--- src/rtl/apb_master_bridge_pkg.sv ---
// apb_master_bridge_pkg
// Shared types and constants for the APB master bridge:
//   state_t  - bridge FSM states (IDLE/SETUP/ACCESS/RESP)
//   rsp_t    - response payload {rdata, err, timeout}
//   err_rsp  - builds an error response with zero read data
package apb_master_bridge_pkg;

    localparam int SLV_IDX_WIDTH  = 4;
    localparam int PSEL_WIDTH     = 16;
    localparam int RSP_DATA_WIDTH = 32;

    typedef enum logic [1:0] {
        IDLE   = 2'd0,
        SETUP  = 2'd1,
        ACCESS = 2'd2,
        RESP   = 2'd3
    } state_t;

    typedef struct packed {
        logic [RSP_DATA_WIDTH-1:0] rdata;
        logic                      err;
        logic                      timeout;
    } rsp_t;

    function automatic rsp_t err_rsp(input logic timeout);
        rsp_t r;
        r.rdata   = '0;
        r.err     = 1'b1;
        r.timeout = timeout;
        return r;
    endfunction

endpackage

--- src/rtl/apb_master_bridge_if.sv ---
// apb_master_bridge_if
// Bundles the command, response and APB signals of the bridge.
//   master modport : the bridge's view (drives req_ready, rsp_*, APB outputs)
//   slave modport  : the environment's view (command source, response sink,
//                    APB slave)
interface apb_master_bridge_if
    import apb_master_bridge_pkg::*;
#(
    parameter int PADDR_WIDTH  = 32,
    parameter int PWDATA_WIDTH = 32,
    parameter int PRDATA_WIDTH = 32
);
    logic                    req_valid;
    logic                    req_ready;
    logic [PADDR_WIDTH-1:0]  req_addr;
    logic                    req_write;
    logic [PWDATA_WIDTH-1:0] req_wdata;

    logic                    rsp_valid;
    logic                    rsp_ready;
    logic [PRDATA_WIDTH-1:0] rsp_rdata;
    logic                    rsp_err;
    logic                    rsp_timeout;

    logic [PADDR_WIDTH-1:0]  paddr;
    logic                    prwd;
    logic [PWDATA_WIDTH-1:0] pwdata;
    logic                    penable;
    logic [PSEL_WIDTH-1:0]   psel;
    logic [PRDATA_WIDTH-1:0] prdata;
    logic                    pslverr;
    logic                    pready;

    modport master (
        input  req_valid, req_addr, req_write, req_wdata, rsp_ready,
               prdata, pslverr, pready,
        output req_ready, rsp_valid, rsp_rdata, rsp_err, rsp_timeout,
               paddr, prwd, pwdata, penable, psel
    );

    modport slave (
        output req_valid, req_addr, req_write, req_wdata, rsp_ready,
               prdata, pslverr, pready,
        input  req_ready, rsp_valid, rsp_rdata, rsp_err, rsp_timeout,
               paddr, prwd, pwdata, penable, psel
    );

endinterface

--- src/rtl/apb_psel_decoder.sv ---
// apb_psel_decoder
// Turns the slave-index field of an address into a one-hot 16-bit select.
// Indices at or above NUM_SLAVES give an all-zero select and dec_err=1.
//   idx     in   slave index field of the address
//   sel     out  one-hot select (zero on decode error)
//   dec_err out  index not populated
module apb_psel_decoder
    import apb_master_bridge_pkg::*;
#(
    parameter int NUM_SLAVES = 16
) (
    input  logic [SLV_IDX_WIDTH-1:0] idx,
    output logic [PSEL_WIDTH-1:0]    sel,
    output logic                     dec_err
);
    // One extra bit so NUM_SLAVES=16 is representable.
    localparam logic [SLV_IDX_WIDTH:0] NUM_SLV = (SLV_IDX_WIDTH+1)'(NUM_SLAVES);

    always_comb begin
        sel     = '0;
        dec_err = ({1'b0, idx} >= NUM_SLV);
        if (!dec_err) begin
            sel[idx] = 1'b1;
        end
    end

endmodule

--- src/rtl/apb_master_bridge.sv ---
// apb_master_bridge
// Converts a valid/ready command stream into single APB SETUP/ACCESS
// transfers and returns {rdata, err, timeout} on a valid/ready response
// channel. One transfer outstanding at a time.
//   pclock  in  APB clock
//   preset  in  asynchronous reset, active-high
//   bus     master modport of apb_master_bridge_if (command, response, APB)
// Optional build macro APB_MASTER_BRIDGE_TIMEOUT_EN: enables the ACCESS
// wait-state counter and abort path; without it ACCESS waits for pready
// indefinitely and rsp_timeout is always 0.
module apb_master_bridge
    import apb_master_bridge_pkg::*;
#(
    parameter int PADDR_WIDTH    = 32,
    parameter int PWDATA_WIDTH   = 32,
    parameter int PRDATA_WIDTH   = 32,
    parameter int NUM_SLAVES     = 16,
    parameter int SLV_ADDR_LSB   = 12,
    parameter int TIMEOUT_CYCLES = 256
) (
    input  logic                 pclock,
    input  logic                 preset,
    apb_master_bridge_if.master  bus
);

    if (TIMEOUT_CYCLES < 2 || NUM_SLAVES < 1 || NUM_SLAVES > PSEL_WIDTH ||
        PRDATA_WIDTH > RSP_DATA_WIDTH) begin : g_bad_cfg
        $error("apb_master_bridge: unsupported parameter set");
    end

    state_t                  state, state_nxt;
    logic                    ready_en;
    logic [PADDR_WIDTH-1:0]  addr_q;
    logic                    write_q;
    logic [PWDATA_WIDTH-1:0] wdata_q;
    logic [PSEL_WIDTH-1:0]   sel_q;
    rsp_t                    rsp_q, rsp_nxt;

    logic [PSEL_WIDTH-1:0]   dec_sel;
    logic                    dec_err;
    logic                    accept;
    logic                    timeout_hit;

    apb_psel_decoder #(
        .NUM_SLAVES (NUM_SLAVES)
    ) u_dec (
        .idx     (bus.req_addr[SLV_ADDR_LSB+SLV_IDX_WIDTH-1:SLV_ADDR_LSB]),
        .sel     (dec_sel),
        .dec_err (dec_err)
    );

    assign accept = (state == IDLE) && ready_en && bus.req_valid;

`ifdef APB_MASTER_BRIDGE_TIMEOUT_EN
    localparam int CNT_W = $clog2(TIMEOUT_CYCLES);
    logic [CNT_W-1:0] wait_cnt;

    // Counter holds the number of ACCESS cycles already spent without pready.
    assign timeout_hit = (state == ACCESS) && !bus.pready &&
                         (wait_cnt == CNT_W'(TIMEOUT_CYCLES - 1));

    always_ff @(posedge pclock or posedge preset) begin
        if (preset) begin
            wait_cnt <= '0;
        end else if (state == RESP && bus.rsp_ready) begin
            wait_cnt <= '0;
        end else if (state == ACCESS && !bus.pready && !timeout_hit) begin
            wait_cnt <= wait_cnt + 1'b1;
        end
    end
`else
    assign timeout_hit = 1'b0;
`endif

    always_comb begin
        state_nxt = state;
        rsp_nxt   = rsp_q;
        case (state)
            IDLE: begin
                if (accept) begin
                    if (dec_err) begin
                        state_nxt = RESP;
                        rsp_nxt   = err_rsp(1'b0);
                    end else begin
                        state_nxt = SETUP;
                    end
                end
            end
            SETUP: begin
                state_nxt = ACCESS;
            end
            ACCESS: begin
                // pready wins over a timeout in the same cycle.
                if (bus.pready) begin
                    state_nxt       = RESP;
                    rsp_nxt.err     = bus.pslverr;
                    rsp_nxt.timeout = 1'b0;
                    rsp_nxt.rdata   = (write_q || bus.pslverr) ? '0
                                      : RSP_DATA_WIDTH'(bus.prdata);
                end else if (timeout_hit) begin
                    state_nxt = RESP;
                    rsp_nxt   = err_rsp(1'b1);
                end
            end
            RESP: begin
                if (bus.rsp_ready) begin
                    state_nxt = IDLE;
                end
            end
            default: begin
                state_nxt = IDLE;
            end
        endcase
    end

    always_ff @(posedge pclock or posedge preset) begin
        if (preset) begin
            state    <= IDLE;
            ready_en <= 1'b0;
            rsp_q    <= '0;
        end else begin
            state    <= state_nxt;
            ready_en <= 1'b1;
            rsp_q    <= rsp_nxt;
        end
    end

    // Command is captured only for decodable addresses so a decode error
    // leaves the APB address/data lines untouched.
    always_ff @(posedge pclock or posedge preset) begin
        if (preset) begin
            addr_q  <= '0;
            write_q <= 1'b0;
            wdata_q <= '0;
            sel_q   <= '0;
        end else if (accept && !dec_err) begin
            addr_q  <= bus.req_addr;
            write_q <= bus.req_write;
            wdata_q <= bus.req_wdata;
            sel_q   <= dec_sel;
        end
    end

    assign bus.req_ready   = (state == IDLE) && ready_en;
    assign bus.rsp_valid   = (state == RESP);
    assign bus.rsp_rdata   = rsp_q.rdata[PRDATA_WIDTH-1:0];
    assign bus.rsp_err     = rsp_q.err;
    assign bus.rsp_timeout = rsp_q.timeout;

    assign bus.psel    = (state == SETUP || state == ACCESS) ? sel_q : '0;
    assign bus.penable = (state == ACCESS);
    assign bus.paddr   = addr_q;
    assign bus.prwd    = write_q;
    assign bus.pwdata  = wdata_q;

endmodule

--- src/flat_wrapper.sv ---
// flat-port wrapper written by rule: the top's interface ports become plain ports
module apb_master_bridge_flat import apb_master_bridge_pkg::*;
#(
    parameter int PADDR_WIDTH    = 32,
    parameter int PWDATA_WIDTH   = 32,
    parameter int PRDATA_WIDTH   = 32,
    parameter int NUM_SLAVES     = 16,
    parameter int SLV_ADDR_LSB   = 12,
    parameter int TIMEOUT_CYCLES = 256
)
  (pclock, preset, bus_req_valid, bus_req_addr, bus_req_write, bus_req_wdata, bus_rsp_ready, bus_prdata, bus_pslverr, bus_pready, bus_req_ready, bus_rsp_valid, bus_rsp_rdata, bus_rsp_err, bus_rsp_timeout, bus_paddr, bus_prwd, bus_pwdata, bus_penable, bus_psel);
  apb_master_bridge_if #(.PADDR_WIDTH(PADDR_WIDTH), .PWDATA_WIDTH(PWDATA_WIDTH), .PRDATA_WIDTH(PRDATA_WIDTH)) bus_i ();
  input  logic pclock;
  input  logic preset;
  input wire logic [$bits(bus_i.req_valid)-1:0] bus_req_valid;
  input wire logic [$bits(bus_i.req_addr)-1:0] bus_req_addr;
  input wire logic [$bits(bus_i.req_write)-1:0] bus_req_write;
  input wire logic [$bits(bus_i.req_wdata)-1:0] bus_req_wdata;
  input wire logic [$bits(bus_i.rsp_ready)-1:0] bus_rsp_ready;
  input wire logic [$bits(bus_i.prdata)-1:0] bus_prdata;
  input wire logic [$bits(bus_i.pslverr)-1:0] bus_pslverr;
  input wire logic [$bits(bus_i.pready)-1:0] bus_pready;
  output wire logic [$bits(bus_i.req_ready)-1:0] bus_req_ready;
  output wire logic [$bits(bus_i.rsp_valid)-1:0] bus_rsp_valid;
  output wire logic [$bits(bus_i.rsp_rdata)-1:0] bus_rsp_rdata;
  output wire logic [$bits(bus_i.rsp_err)-1:0] bus_rsp_err;
  output wire logic [$bits(bus_i.rsp_timeout)-1:0] bus_rsp_timeout;
  output wire logic [$bits(bus_i.paddr)-1:0] bus_paddr;
  output wire logic [$bits(bus_i.prwd)-1:0] bus_prwd;
  output wire logic [$bits(bus_i.pwdata)-1:0] bus_pwdata;
  output wire logic [$bits(bus_i.penable)-1:0] bus_penable;
  output wire logic [$bits(bus_i.psel)-1:0] bus_psel;
  assign bus_i.req_valid = bus_req_valid;
  assign bus_i.req_addr = bus_req_addr;
  assign bus_i.req_write = bus_req_write;
  assign bus_i.req_wdata = bus_req_wdata;
  assign bus_i.rsp_ready = bus_rsp_ready;
  assign bus_i.prdata = bus_prdata;
  assign bus_i.pslverr = bus_pslverr;
  assign bus_i.pready = bus_pready;
  assign bus_req_ready = bus_i.req_ready;
  assign bus_rsp_valid = bus_i.rsp_valid;
  assign bus_rsp_rdata = bus_i.rsp_rdata;
  assign bus_rsp_err = bus_i.rsp_err;
  assign bus_rsp_timeout = bus_i.rsp_timeout;
  assign bus_paddr = bus_i.paddr;
  assign bus_prwd = bus_i.prwd;
  assign bus_pwdata = bus_i.pwdata;
  assign bus_penable = bus_i.penable;
  assign bus_psel = bus_i.psel;
  apb_master_bridge #(.PADDR_WIDTH(PADDR_WIDTH), .PWDATA_WIDTH(PWDATA_WIDTH), .PRDATA_WIDTH(PRDATA_WIDTH), .NUM_SLAVES(NUM_SLAVES), .SLV_ADDR_LSB(SLV_ADDR_LSB), .TIMEOUT_CYCLES(TIMEOUT_CYCLES)) u_core (.pclock(pclock), .preset(preset), .bus(bus_i));
endmodule
--- config.mk ---
export PLATFORM = ihp-sg13g2
export DESIGN_NAME = apb_master_bridge_flat
export DESIGN_NICKNAME = d
export VERILOG_FILES = /design/src/rtl/apb_master_bridge_pkg.sv /design/src/rtl/apb_master_bridge_if.sv /design/src/rtl/apb_psel_decoder.sv /design/src/rtl/apb_master_bridge.sv /design/src/flat_wrapper.sv
export SDC_FILE = /design/constraint.sdc
export NUM_CORES = 1
export LEC_CHECK = 0
export CAP_MARGIN = 20
export CORE_AREA = 17 17 101 186
export CTS_CLUSTER_SIZE = 8
export DETAILED_ROUTE_END_ITERATION = 7
export DIE_AREA = 0 0 118 203
export DONT_BUFFER_PORTS = 1
export GPL_TIMING_DRIVEN = 0
export PLACE_DENSITY = 0.86
export SLEW_MARGIN = 30
export SYNTH_ARGS = -nofsm -noshare
export SYNTH_HDL_FRONTEND = slang
export SYNTH_SLANG_ARGS = --single-unit
--- constraint.sdc ---
create_clock -name pclock -period 5.5 [get_ports pclock]
set_input_delay 1.1 -clock pclock [delete_from_list [all_inputs] [get_ports pclock]]
set_output_delay 1.1 -clock pclock [all_outputs]
set_load 0.1 [all_outputs]
--- ihp-sg13g2_excerpts/config.mk ---
# Excerpt of ihp-sg13g2/config.mk
# The design's config.mk overrides what is set with ?=.
export DONT_USE_CELLS += \
sg13g2_lgcp_1 \
sg13g2_sighold \
sg13g2_slgcp_1 \
sg13g2_dfrbp_2
export MIN_ROUTING_LAYER    ?= Metal2
export MAX_ROUTING_LAYER    ?= Metal5
--- ihp-sg13g2_excerpts/tech.lef ---
# Excerpt of ihp-sg13g2/lef/sg13g2_tech.lef
LAYER Metal1
  TYPE ROUTING ;
  DIRECTION HORIZONTAL ;
  PITCH 0.42 ;
  WIDTH 0.16 ;
END Metal1
LAYER Metal2
  TYPE ROUTING ;
  DIRECTION VERTICAL ;
  PITCH 0.48 ;
  WIDTH 0.20 ;
END Metal2
LAYER Metal3
  TYPE ROUTING ;
  DIRECTION HORIZONTAL ;
  PITCH 0.42 ;
  WIDTH 0.20 ;
END Metal3
LAYER Metal4
  TYPE ROUTING ;
  DIRECTION VERTICAL ;
  PITCH 0.48 ;
  WIDTH 0.20 ;
END Metal4
LAYER Metal5
  TYPE ROUTING ;
  DIRECTION HORIZONTAL ;
  PITCH 0.42 ;
  WIDTH 0.20 ;
END Metal5
# Excerpt of ihp-sg13g2/lef/sg13g2_stdcell.lef
SITE CoreSite
  CLASS CORE ;
  SIZE 0.48 BY 3.78 ;
END CoreSite
--- ihp-sg13g2_excerpts/setRC.tcl ---
# Excerpt of ihp-sg13g2/setRC.tcl
# Resistance in kohm and capacitance in pF, per um of wire. Final timing uses extracted values instead.
set_layer_rc -layer Metal2 -resistance 2.53519E-03 -capacitance 1.69121E-04
set_layer_rc -layer Metal3 -resistance 1.54329E-03 -capacitance 1.82832E-04
set_layer_rc -layer Metal4 -resistance 6.31424E-04 -capacitance 1.66454E-04
set_layer_rc -layer Metal5 -resistance 6.84051E-04 -capacitance 8.57431E-05
set_wire_rc -signal -resistance 2.07259E-03 -capacitance 1.73072E-04
set_wire_rc -clock -resistance 2.48603E-03 -capacitance 1.44812E-04
--- ihp-sg13g2_excerpts/cells.lib ---
/* Parts of the Liberty data used for synthesis and timing (excerpt, values as in the source). It
   holds, for a selection of cell families, the type with the most instances after synthesis of the
   first run. It also covers part of the worst setup path after synthesis of the first run. Delay
   tables are given for some arcs of that path, cut to the rows and columns near its slews and
   loads. Where several tables fit an arc's edges, the slowest sets its delay; tables that set no
   delay on this path are left out. Further tables are examples, with their first few index points
   only. Other cells, attributes and tables are omitted. */
/* ihp-sg13g2/lib/sg13g2_stdcell_typ_1p20V_25C.lib */
library (sg13g2_stdcell_typ_1p20V_25C) {
  delay_model : table_lookup;
  capacitive_load_unit (1,pf);
  leakage_power_unit : "1pW";
  time_unit : "1ns";
  voltage_unit : "1V";
  input_threshold_pct_fall : 50;
  input_threshold_pct_rise : 50;
  nom_temperature : 25;
  nom_voltage : 1.2;
  output_threshold_pct_fall : 50;
  output_threshold_pct_rise : 50;
  slew_lower_threshold_pct_fall : 20;
  slew_lower_threshold_pct_rise : 20;
  slew_upper_threshold_pct_fall : 80;
  slew_upper_threshold_pct_rise : 80;
  operating_conditions (sg13g2_stdcell_typ_1p20V_25C) {
    process : 1;
    temperature : 25;
    voltage : 1.2;
  }
  power_lut_template (POWER_7x7ds1) {
    variable_1 : input_transition_time;
    variable_2 : total_output_net_capacitance;
  }
  lu_table_template (TIMING_DELAY_7x7ds1) {
    variable_1 : input_net_transition;
    variable_2 : total_output_net_capacitance;
  }
  power_lut_template (passive_POWER_7x1ds1) {
    variable_1 : input_transition_time;
  }
  cell (sg13g2_and2_1) {
    area : 9.072;
    pin (X) {
      direction : "output";
      function : "(A*B)";
      timing () {
        related_pin : "B";
        timing_sense : positive_unate;
        timing_type : combinational;
        cell_rise (TIMING_DELAY_7x7ds1) {
          index_1 ("0.0186, 0.0966");
          index_2 ("0.0648, 0.108, 0.18");
          values ( \
            "0.254913, 0.374553, 0.573992", \
            "0.286705, 0.406499, 0.60576" \
          );
        }
      }
    }
    pin (A) {
      direction : "input";
      capacitance : 0.00254256;
    }
    pin (B) {
      direction : "input";
      capacitance : 0.00253612;
    }
  }
  cell (sg13g2_buf_2) {
    area : 9.072;
    pin (X) {
      direction : "output";
      function : "A";
      timing () {
        related_pin : "A";
        timing_sense : positive_unate;
        timing_type : combinational;
        cell_rise (TIMING_DELAY_7x7ds1) {
          index_1 ("0.174, 0.3294, 0.6408");
          index_2 ("0.001, 0.0468, 0.078");
          values ( \
            "0.117733, 0.190429, 0.234213", \
            "0.152792, 0.229717, 0.272788", \
            "0.200937, 0.287749, 0.330368" \
          );
        }
      }
    }
    pin (A) {
      direction : "input";
      capacitance : 0.00261926;
    }
  }
  cell (sg13g2_dfrbpq_1) {
    area : 48.9888;
    cell_leakage_power : 510.516;
    pin (Q) {
      direction : "output";
      function : "IQ";
      timing () {
        related_pin : "CLK";
        timing_sense : non_unate;
        timing_type : rising_edge;
        cell_rise (TIMING_DELAY_7x7ds1) {
          index_1 ("0.0186, 0.0966");
          index_2 ("0.001, 0.0234");
          values ( \
            "0.156312, 0.221556", \
            "0.193883, 0.259702" \
          );
        }
      }
    }
    pin (CLK) {
      direction : "input";
      capacitance : 0.00276968;
      internal_power () {
        rise_power (passive_POWER_7x1ds1) {
          index_1 ("0.0186, 0.0966, 0.174");
          values ( \
            "0.0110468, 0.0106605, 0.0106869" \
          );
        }
      }
    }
    pin (D) {
      direction : "input";
      capacitance : 0.00141962;
    }
    pin (RESET_B) {
      direction : "input";
      capacitance : 0.00508666;
    }
    ff (IQ,IQN) {
      clear : "RESET_B'";
      clocked_on : "CLK";
      next_state : "D";
    }
  }
  cell (sg13g2_mux2_1) {
    area : 18.144;
    cell_leakage_power : 246.339;
    pin (X) {
      direction : "output";
      function : "(!S*A0)+(S*A1)";
      internal_power () {
        related_pin : "S";
        rise_power (POWER_7x7ds1) {
          index_1 ("0.0186, 0.0966");
          index_2 ("0.001, 0.0234");
          values ( \
            "0.00907677, 0.00945737", \
            "0.00898543, 0.00934673" \
          );
        }
      }
    }
    pin (A0) {
      direction : "input";
      capacitance : 0.00278055;
    }
    pin (A1) {
      direction : "input";
      capacitance : 0.00288461;
    }
    pin (S) {
      direction : "input";
      capacitance : 0.00505031;
    }
  }
  cell (sg13g2_nand2_1) {
    area : 7.2576;
    cell_leakage_power : 81.2456;
    pin (Y) {
      direction : "output";
      function : "!(A*B)";
    }
    pin (A) {
      direction : "input";
      capacitance : 0.00288593;
    }
    pin (B) {
      direction : "input";
      capacitance : 0.00297812;
    }
  }
  cell (sg13g2_xor2_1) {
    area : 14.5152;
    pin (X) {
      direction : "output";
      function : "(A^B)";
      timing () {
        related_pin : "A";
        timing_sense : positive_unate;
        timing_type : combinational;
        when : "!B";
        cell_rise (TIMING_DELAY_7x7ds1) {
          index_1 ("0.0186, 0.0966");
          index_2 ("0.001, 0.0234, 0.039");
          values ( \
            "0.0718354, 0.20564, 0.296091", \
            "0.108702, 0.241829, 0.332504" \
          );
        }
      }
    }
    pin (A) {
      direction : "input";
      capacitance : 0.00574527;
    }
    pin (B) {
      direction : "input";
      capacitance : 0.00513561;
    }
  }
}
== Use of the excerpt's cells after synthesis of the first run ==
{| class="wikitable"
|+ Instances and area
! library cell !! count !! area (um2)
|-
| dfrbpq_1 || 117 || 5731.7
|-
| nand2_1 || 66 || 479.0
|-
| mux2_1 || 46 || 834.6
|-
| and2_1 || 18 || 163.3
|-
| buf_2 || 7 || 63.5
|-
| xor2_1 || 1 || 14.5
|-
| types not in the excerpt (17) || 114 || 1534.9
|-
| all cells || 369 || 8821.6
|}

== Slew, load and delay along the worst setup path after synthesis of the first run ==
No wires, ideal clock.

* Path type: register to output
* Clock arrival at the launching flip-flop: 0.0000 ns

{| class="wikitable"
|+ Arc by arc
! library cell !! arc !! edge in and out !! slew at the input (ns) !! load capacitance (pF) !! cell delay (ns) !! arrival at the output (ns)
|-
| dfrbpq_1 || CLK -> Q || rise -> rise || 0.0000 || 0.0195 || 0.2012 || 0.2012
|-
| xor2_1 || A -> X || rise -> rise || 0.0882 || 0.0182 || 0.2070 || 0.4082
|-
| buf_2 || A -> X || rise -> rise || 0.1783 || 0.0259 || 0.1583 || 0.5665
|-
| and2_1 || B -> X || rise -> rise || 0.0679 || 0.1000 || 0.3726 || 0.9390
|}

* Arrival time: 0.9390 ns
* Data required time: 4.4000 ns
* Setup slack: 3.4610 ns

==> qor.csv, run 1 <==
stage;metric;value;unit
power_and_ir_drop;Peak supply drop;3.29;mV
global_routing;total congestion overflow;0;
critical_path;Crit path arrival time;1.70;ns
detailed_routing;routed length on Metal4;670;um
yosys;Seq cells post-synth;117;
clocking;CTS max path bufs;3;
floorplan;n_taps;0;
yosys;Mapped Cells;369;
finish;leading cell type in the layout, fill and taps excluded;dfrbpq_1;
critical_path;Slowest-stage cell, CP;and2_1;
timing;final critical-path share of the clock period;50.8;%
yosys;Yosys cell types;23;
detailed_routing;Routed Metal2 length;11600;um
timing;Slew Viols, Final;0;
timing;worst setup margin;2.70;ns
critical_path;crit path launch type;flop;
yosys;synthesized net count;472;
finish;most frequent cells in the layout;dfrbpq_1 (117), nand2_1 (66), mux2_1 (46);
timing;Worst-Margin Slew;0.905;ns
floorplan;# rows;44;
detailed_routing;Metal3 routed wirelength;7960;um
power_and_ir_drop;Clk network pwr share;24.7;%
clocking;Resize count post-CTS;0;
detailed_routing;Detail Route Antenna Nets;0;
finish;antenna cells;0;
placement;Buffers on Ports;0;
clocking;CTS tree;done;
timing;worst clock skew;0.00874;ns
job;Max Cap Violations;0;
clocking;latest clock arrival within the worst-skew pair;0.36;ns
status;outcome;finished, violations left;
power_and_ir_drop;Sw Ratio;42.0;%
critical_path;Setup crit end kind;output port;
yosys;Ys Warns;1;
clocking;number of buffers created by CTS;49;
power_and_ir_drop;cell area power density;455;nW/um2
power_and_ir_drop;Comb power frac;11.6;%
yosys;mean post-synth cell area;23.9;um2
floorplan;die width;118;um
detailed_routing;final wirelength;20300;um
floorplan;die height;203;um
critical_path;CP max stage delay;0.43;ns
timing;final setup TNS;0;ns
detailed_routing;First-pass DRT Iterations;4;
power_and_ir_drop;switching power;0.00204;W
clocking;# hold bufs at CTS;0;
detailed_routing;wire length per cell;43.2;um
detailed_routing;residual DRC count;0;
clocking;CTS clk-pin slew, worst paths;0.02;ns
critical_path;CP Cell Sequence;xor2_1 -> buf_2 -> buf_1 -> and2_1;
global_routing;total track usage;11.7;%
status;failing checks;fanout limit;
floorplan;core area;13900;um2
floorplan;IO Count;221;
yosys;Post-Syn Area;8820;um2
finish;share of layout cells above drive strength 1;22.0;%
timing;Rel. slew slack;63.9;%
finish;Final nets;563;
global_routing;vias in the first global route;3343;
placement;Final HPWL DP;15300;um
timing;Peak Freq;358;MHz
worst_hold_path;Hold WC Path Type;reg -> reg;
timing;final hold vios;0;
power_and_ir_drop;Power Internal;0.00282;W
timing;RSZ-0062 raised after global routing;false;
detailed_routing;max layer used;Metal5;
critical_path;crit path kind;reg -> out;
clocking;Post-CTS Setup Bufs;0;
global_routing;largest net degree at the start of global routing;17;
power_and_ir_drop;Power Total;0.00485;W
power_and_ir_drop;Flop pwr share;63.7;%
yosys;sequential element share of the synthesized area;65.0;%
critical_path;Worst EP required;4.40;ns
finish;Area growth syn-to-layout;21.0;%
clocking;root buffer cell;buf_8;
placement;routability cong.;0.570;
placement;pre-CTS WS;3.06;ns
detailed_routing;Vias/cell;7.01;
global_routing;first-pass GRT wire length;29300;um
timing;endpoints failing setup;0;
power_and_ir_drop;Pleak;312;nW
detailed_routing;initial DRC count;239;
critical_path;crit path max fanout;8;
clocking;H-tree lvl count;5;
global_routing;initial antenna violation count;0;
floorplan;Die Area;24000;um2
clocking;Sink Count;117;
timing;max-fanout violation count;1;
timing;Tmin final;2.80;ns
floorplan;initial cell density of the core;63.5;%
detailed_routing;via count;3287;
==> routing by layer <==
| metal | up-vias | track usage (%) |
|---|---|---|
| Metal5 | - | 0 |
| Metal4 | 4 | 0.407 |
| Metal3 | 111 | 15.6 |
| Metal2 | 1627 | 32.8 |
| Metal1 | 1545 | - |
==> logic make-up after synthesis <==
family          synth area share [%]
compound gates                  3.52
buf+inv                         3.66
other cells                    0.165
simple gates                    9.91
mux                             17.6
flops                           65.0
xor+xnor                       0.165
==> critical path: cells and delay by family, from the launching register on <==
kind	cells	cell delay [ns]
flip-flops	1	0.23
XOR/XNOR	1	0.31
buffers and inverters	2	0.36
AND/OR/NAND/NOR	1	0.43
==> per-stage QoR <==
stage | cells | instance area (um2) | hold slack [ns] | utilization (%)
5_1_grt | 469 | 10700 | 0.322 | 76.9
2_1_floorplan | 369 | 8820 | 0.298 | -
3_5_place_dp | 408 | 9100 | 0.309 | 65.5
4_1_cts | 468 | 10700 | 0.315 | 76.8
6_report | 469 | 10700 | 0.313 | 76.9
3_3_place_gp | 369 | 8820 | 0.307 | 63.5
==> area by class of cell <==
type                    count  area [um2]
plain buffers              21         312
clock buffers              49        1500
clock inverters            11        59.9
fillers                   459        3220
inverters                   2        10.9
multi-input cells         227        2750
flip-flops and latches    117        5730
tie cells                   2        14.5
repair buffers             40         290
==> path summary, 6_finish.rpt <==
check	start	end	slack (ns)	cells after the start
max in group asynchronous	preset	u_core.bus.pwdata[23]	3.55	5
min in group asynchronous	preset	u_core.bus.rsp_rdata[4]	1.11	2
worst min register to register	u_core.sel_q[9]	u_core.sel_q[9]	0.31	1
worst max-delay path	u_core.state[1]	bus_psel[7]	2.70	4
worst max register to register	u_core.state[1]	u_core.bus.pwdata[12]	3.86	7
worst min-delay path	u_core.sel_q[9]	u_core.sel_q[9]	0.31	1
==> power groups by stage <==
stage | registers [W] | logic [W] | clock network, W
finish | 0.00309 | 0.000562 | 0.00120
global route | 0.00313 | 0.000605 | 0.00125
CTS | 0.00310 | 0.000562 | 0.00120
detailed placement | 0.00310 | 0.000551 | 0
global placement | 0.00310 | 0.000506 | 0
floorplan | 0.00301 | 0.000454 | 0
==> registers in the layout, summed over array words and instances (netlist names) <==
register / count
u_core.bus.prwd: 1
u_core.state: 2
u_core.bus.rsp_err: 1
u_core.sel_q: 16
u_core.ready_en: 1
u_core.bus.rsp_rdata: 32
u_core.bus.pwdata: 32
u_core.bus.paddr: 32
==> cells in the mapped netlist <==
cell type | n | area share (%)
tielo | 1 | 0.082
buf_1 | 5 | 0.41
nor2_2 | 2 | 0.25
nor2_1 | 9 | 0.74
buf_2 | 7 | 0.72
and2_1 | 18 | 1.9
nor2b_1 | 1 | 0.10
xor2_1 | 1 | 0.16
a21oi_1 | 1 | 0.10
inv_1 | 2 | 0.12
nand2b_1 | 5 | 0.51
mux2_1 | 46 | 9.5
dfrbpq_1 | 117 | 65
a22oi_1 | 1 | 0.12
nor4_1 | 1 | 0.12
and3_1 | 1 | 0.14
mux2_2 | 36 | 8.1
tiehi | 1 | 0.082
nand2_1 | 66 | 5.4
nand3b_1 | 1 | 0.14
nor3_1 | 6 | 0.62
buf_8 | 9 | 2.4
o21ai_1 | 32 | 3.3
No activity file was read; power rests on OpenSTA's default activity.
==> run 2, diff against run 1 <==
Settings changed: CORE_AREA 17 17 101 186 to 17 17 108 201, DIE_AREA 0 0 118 203 to 0 0 125 218, PLACE_DENSITY 0.86 to 0.77.
Clock period 5.5 ns to 2.5 ns, I/O delays scaled along.
==> run 2 against run 1 <==
Effect of this change: the run still ends with fanout limit unresolved; clock skew down 0.0013 ns; register-to-register slack worse by 3.0 ns; clock-buffer cell count unchanged; final cell count up 0.43%; via count fell by 5.8%; largest cell class unchanged.
==> qor.csv, run 2 (synthesized netlist as in run 1, its figures left out) <==
stage;metric;value;unit;change
critical_path;crit path launch type;flop;;
finish;fin cells;471;;+0.43%
timing;Worst-Margin Slew;0.904;ns;-0.000933 ns
global_routing;total congestion overflow;0;;unchanged
critical_path;Slowest-stage cell, CP;and2_1;;
power_and_ir_drop;Clk network pwr share;24.8;%;about the same
detailed_routing;residual DRC count;0;;unchanged
detailed_routing;final wirelength;19400;um;-4.0%
timing;Tmin final;2.20;ns;
clocking;Resize count post-CTS;0;;unchanged
detailed_routing;initial DRC count;156;;-35%
power_and_ir_drop;Pleak;464;nW;+49%
global_routing;first-pass GRT wire length;28400;um;-2.9%
power_and_ir_drop;Flop pwr share;63.8;%;about the same
power_and_ir_drop;cell area power density;999;nW/um2;+120%
finish;Core Util, Final;65.0;%;-12 points
critical_path;crit path kind;reg -> out;;
worst_hold_path;Hold WC Path Type;in -> reg;;
detailed_routing;Detail Route Antenna Nets;0;;unchanged
finish;most frequent cells in the layout;dfrbpq_1 (117), nand2_1 (66), buf_1 (47);;
global_routing;largest net degree at the start of global routing;17;;unchanged
timing;worst clock skew;0.00748;ns;-0.00126 ns
placement;Final HPWL DP;14900;um;-2.9%
finish;Area growth syn-to-layout;21.2;%;
status;outcome;finished, violations left;;
job;Max Cap Violations;0;;unchanged
clocking;root buffer cell;buf_8;;
critical_path;CP Cell Sequence;xor2_1 -> buf_2 -> buf_1 -> and2_1;;
critical_path;crit path max fanout;8;;unchanged
floorplan;Die Area;27300;um2;+14%
critical_path;CP max stage delay;0.43;ns;about the same
finish;FILL cells;704;;+53%
placement;dpl cells;409;;+0.25%
power_and_ir_drop;Power Internal;0.00620;W;+120%
finish;antenna cells;0;;unchanged
timing;Slew Viols, Final;0;;unchanged
timing;max-fanout violation count;1;;unchanged
floorplan;# rows;48;;+9.1%
critical_path;Worst EP required;2.00;ns;-2.40 ns
floorplan;n_taps;0;;unchanged
clocking;number of buffers created by CTS;49;;unchanged
critical_path;Worst Path Buf+Inv;2;;unchanged
finish;share of layout cells above drive strength 1;22.1;%;+0.12 points
clocking;Sink Count;117;;unchanged
detailed_routing;Vias/cell;6.58;;-6.2%
floorplan;core area;16500;um2;+18%
timing;Peak Freq;455;MHz;
clocking;H-tree lvl count;5;;unchanged
global_routing;total track usage;9.86;%;-1.8 points
floorplan;initial cell density of the core;53.6;%;-9.9 points
power_and_ir_drop;Comb power frac;11.3;%;-0.3 points
timing;endpoints failing setup;0;;unchanged
global_routing;initial antenna violation count;0;;unchanged
timing;RSZ-0062 raised after global routing;false;;
clocking;Post-CTS Setup Bufs;0;;unchanged
timing;final critical-path share of the clock period;87.9;%;
power_and_ir_drop;switching power;0.00449;W;+120%
power_and_ir_drop;Sw Ratio;42.0;%;about the same
timing;final setup TNS;0;ns;unchanged
detailed_routing;via count;3097;;-5.8%
critical_path;Crit path arrival time;1.70;ns;about the same
global_routing;vias in the first global route;3335;;-0.24%
timing;worst hold slack;0.220;ns;-0.0936 ns
power_and_ir_drop;Power Total;0.0107;W;+120%
detailed_routing;First-pass DRT Iterations;4;;unchanged
critical_path;Setup crit end kind;output port;;
status;failing checks;fanout limit;;
critical_path;delay-heaviest family, CP;simple AND/OR/NAND/NOR gates;;
detailed_routing;wire length per cell;41.3;um;-4.4%
power_and_ir_drop;Peak supply drop;14.0;mV;+330%
placement;Buffers on Ports;0;;unchanged
timing;Rel. slew slack;63.9;%;about the same
clocking;CTS tree;done;;
floorplan;die width;125;um;+5.9%
floorplan;die height;218;um;+7.4%
floorplan;IO Count;221;;unchanged
clocking;CTS max path bufs;3;;unchanged
timing;final hold vios;0;;unchanged
finish;leading cell type in the layout, fill and taps excluded;dfrbpq_1;;
clocking;CTS clk-pin slew, worst paths;0.02;ns;about the same
clocking;# hold bufs at CTS;0;;unchanged
clocking;latest clock arrival within the worst-skew pair;0.36;ns;about the same
finish;Final nets;565;;+0.36%
placement;routability cong.;0.613;;+7.5%
## run 2: worst paths after layout
check                                      endpoint  slack (ns)  depth (start not counted)        startpoint
setup / recovery                        bus_psel[4]        0.30                          4   u_core.state[1]
hold / removal                      u_core.state[1]        0.22                          1     bus_rsp_ready
setup reg to reg                u_core.bus.paddr[6]        0.83                          7   u_core.state[1]
hold reg to reg                    u_core.sel_q[14]        0.31                          1  u_core.sel_q[14]
max in group asynchronous  u_core.bus.rsp_rdata[23]        1.20                          6            preset
min in group asynchronous      u_core.bus.paddr[29]        0.57                          3            preset
## run 2: routing by layer
layer   wire length [um]  global-route usage [%]  vias to the layer above
Metal5                 0                       0                        -
Metal4               292                  0.0171                        0
Metal3              9470                    16.5                       41
Metal2              9690                    23.7                     1513
Metal1                 -                       -                     1543
## run 2: power groups by stage
stage               logic (W)  clock network, W  registers (W)
finish                0.00121           0.00265        0.00682
global route          0.00131           0.00278        0.00689
CTS                   0.00122           0.00266        0.00683
detailed placement    0.00120                 0        0.00684
global placement      0.00111                 0        0.00681
floorplan            0.000998                 0        0.00661
## run 2: area by class of cell
class                   instances  area, um2  area share [%]
flip-flops and latches        117       5730            53.6
multi-input cells             227       2750            25.7
clock buffers                  49       1500            14.1
plain buffers                  21        312            2.92
repair buffers                 42        305            2.85
clock inverters                11       59.9           0.560
tie cells                       2       14.5           0.136
inverters                       2       12.7           0.119
## run 2: metrics by stage
stage / worst slack, ns / instance area [um2]
final: 0.303 / 10700
after detailed placement: 0.675 / 9110
after floorplan: 0.766 / 8820
after global routing: 0.200 / 10700
after CTS: 0.278 / 10700
after global placement: 0.515 / 8820
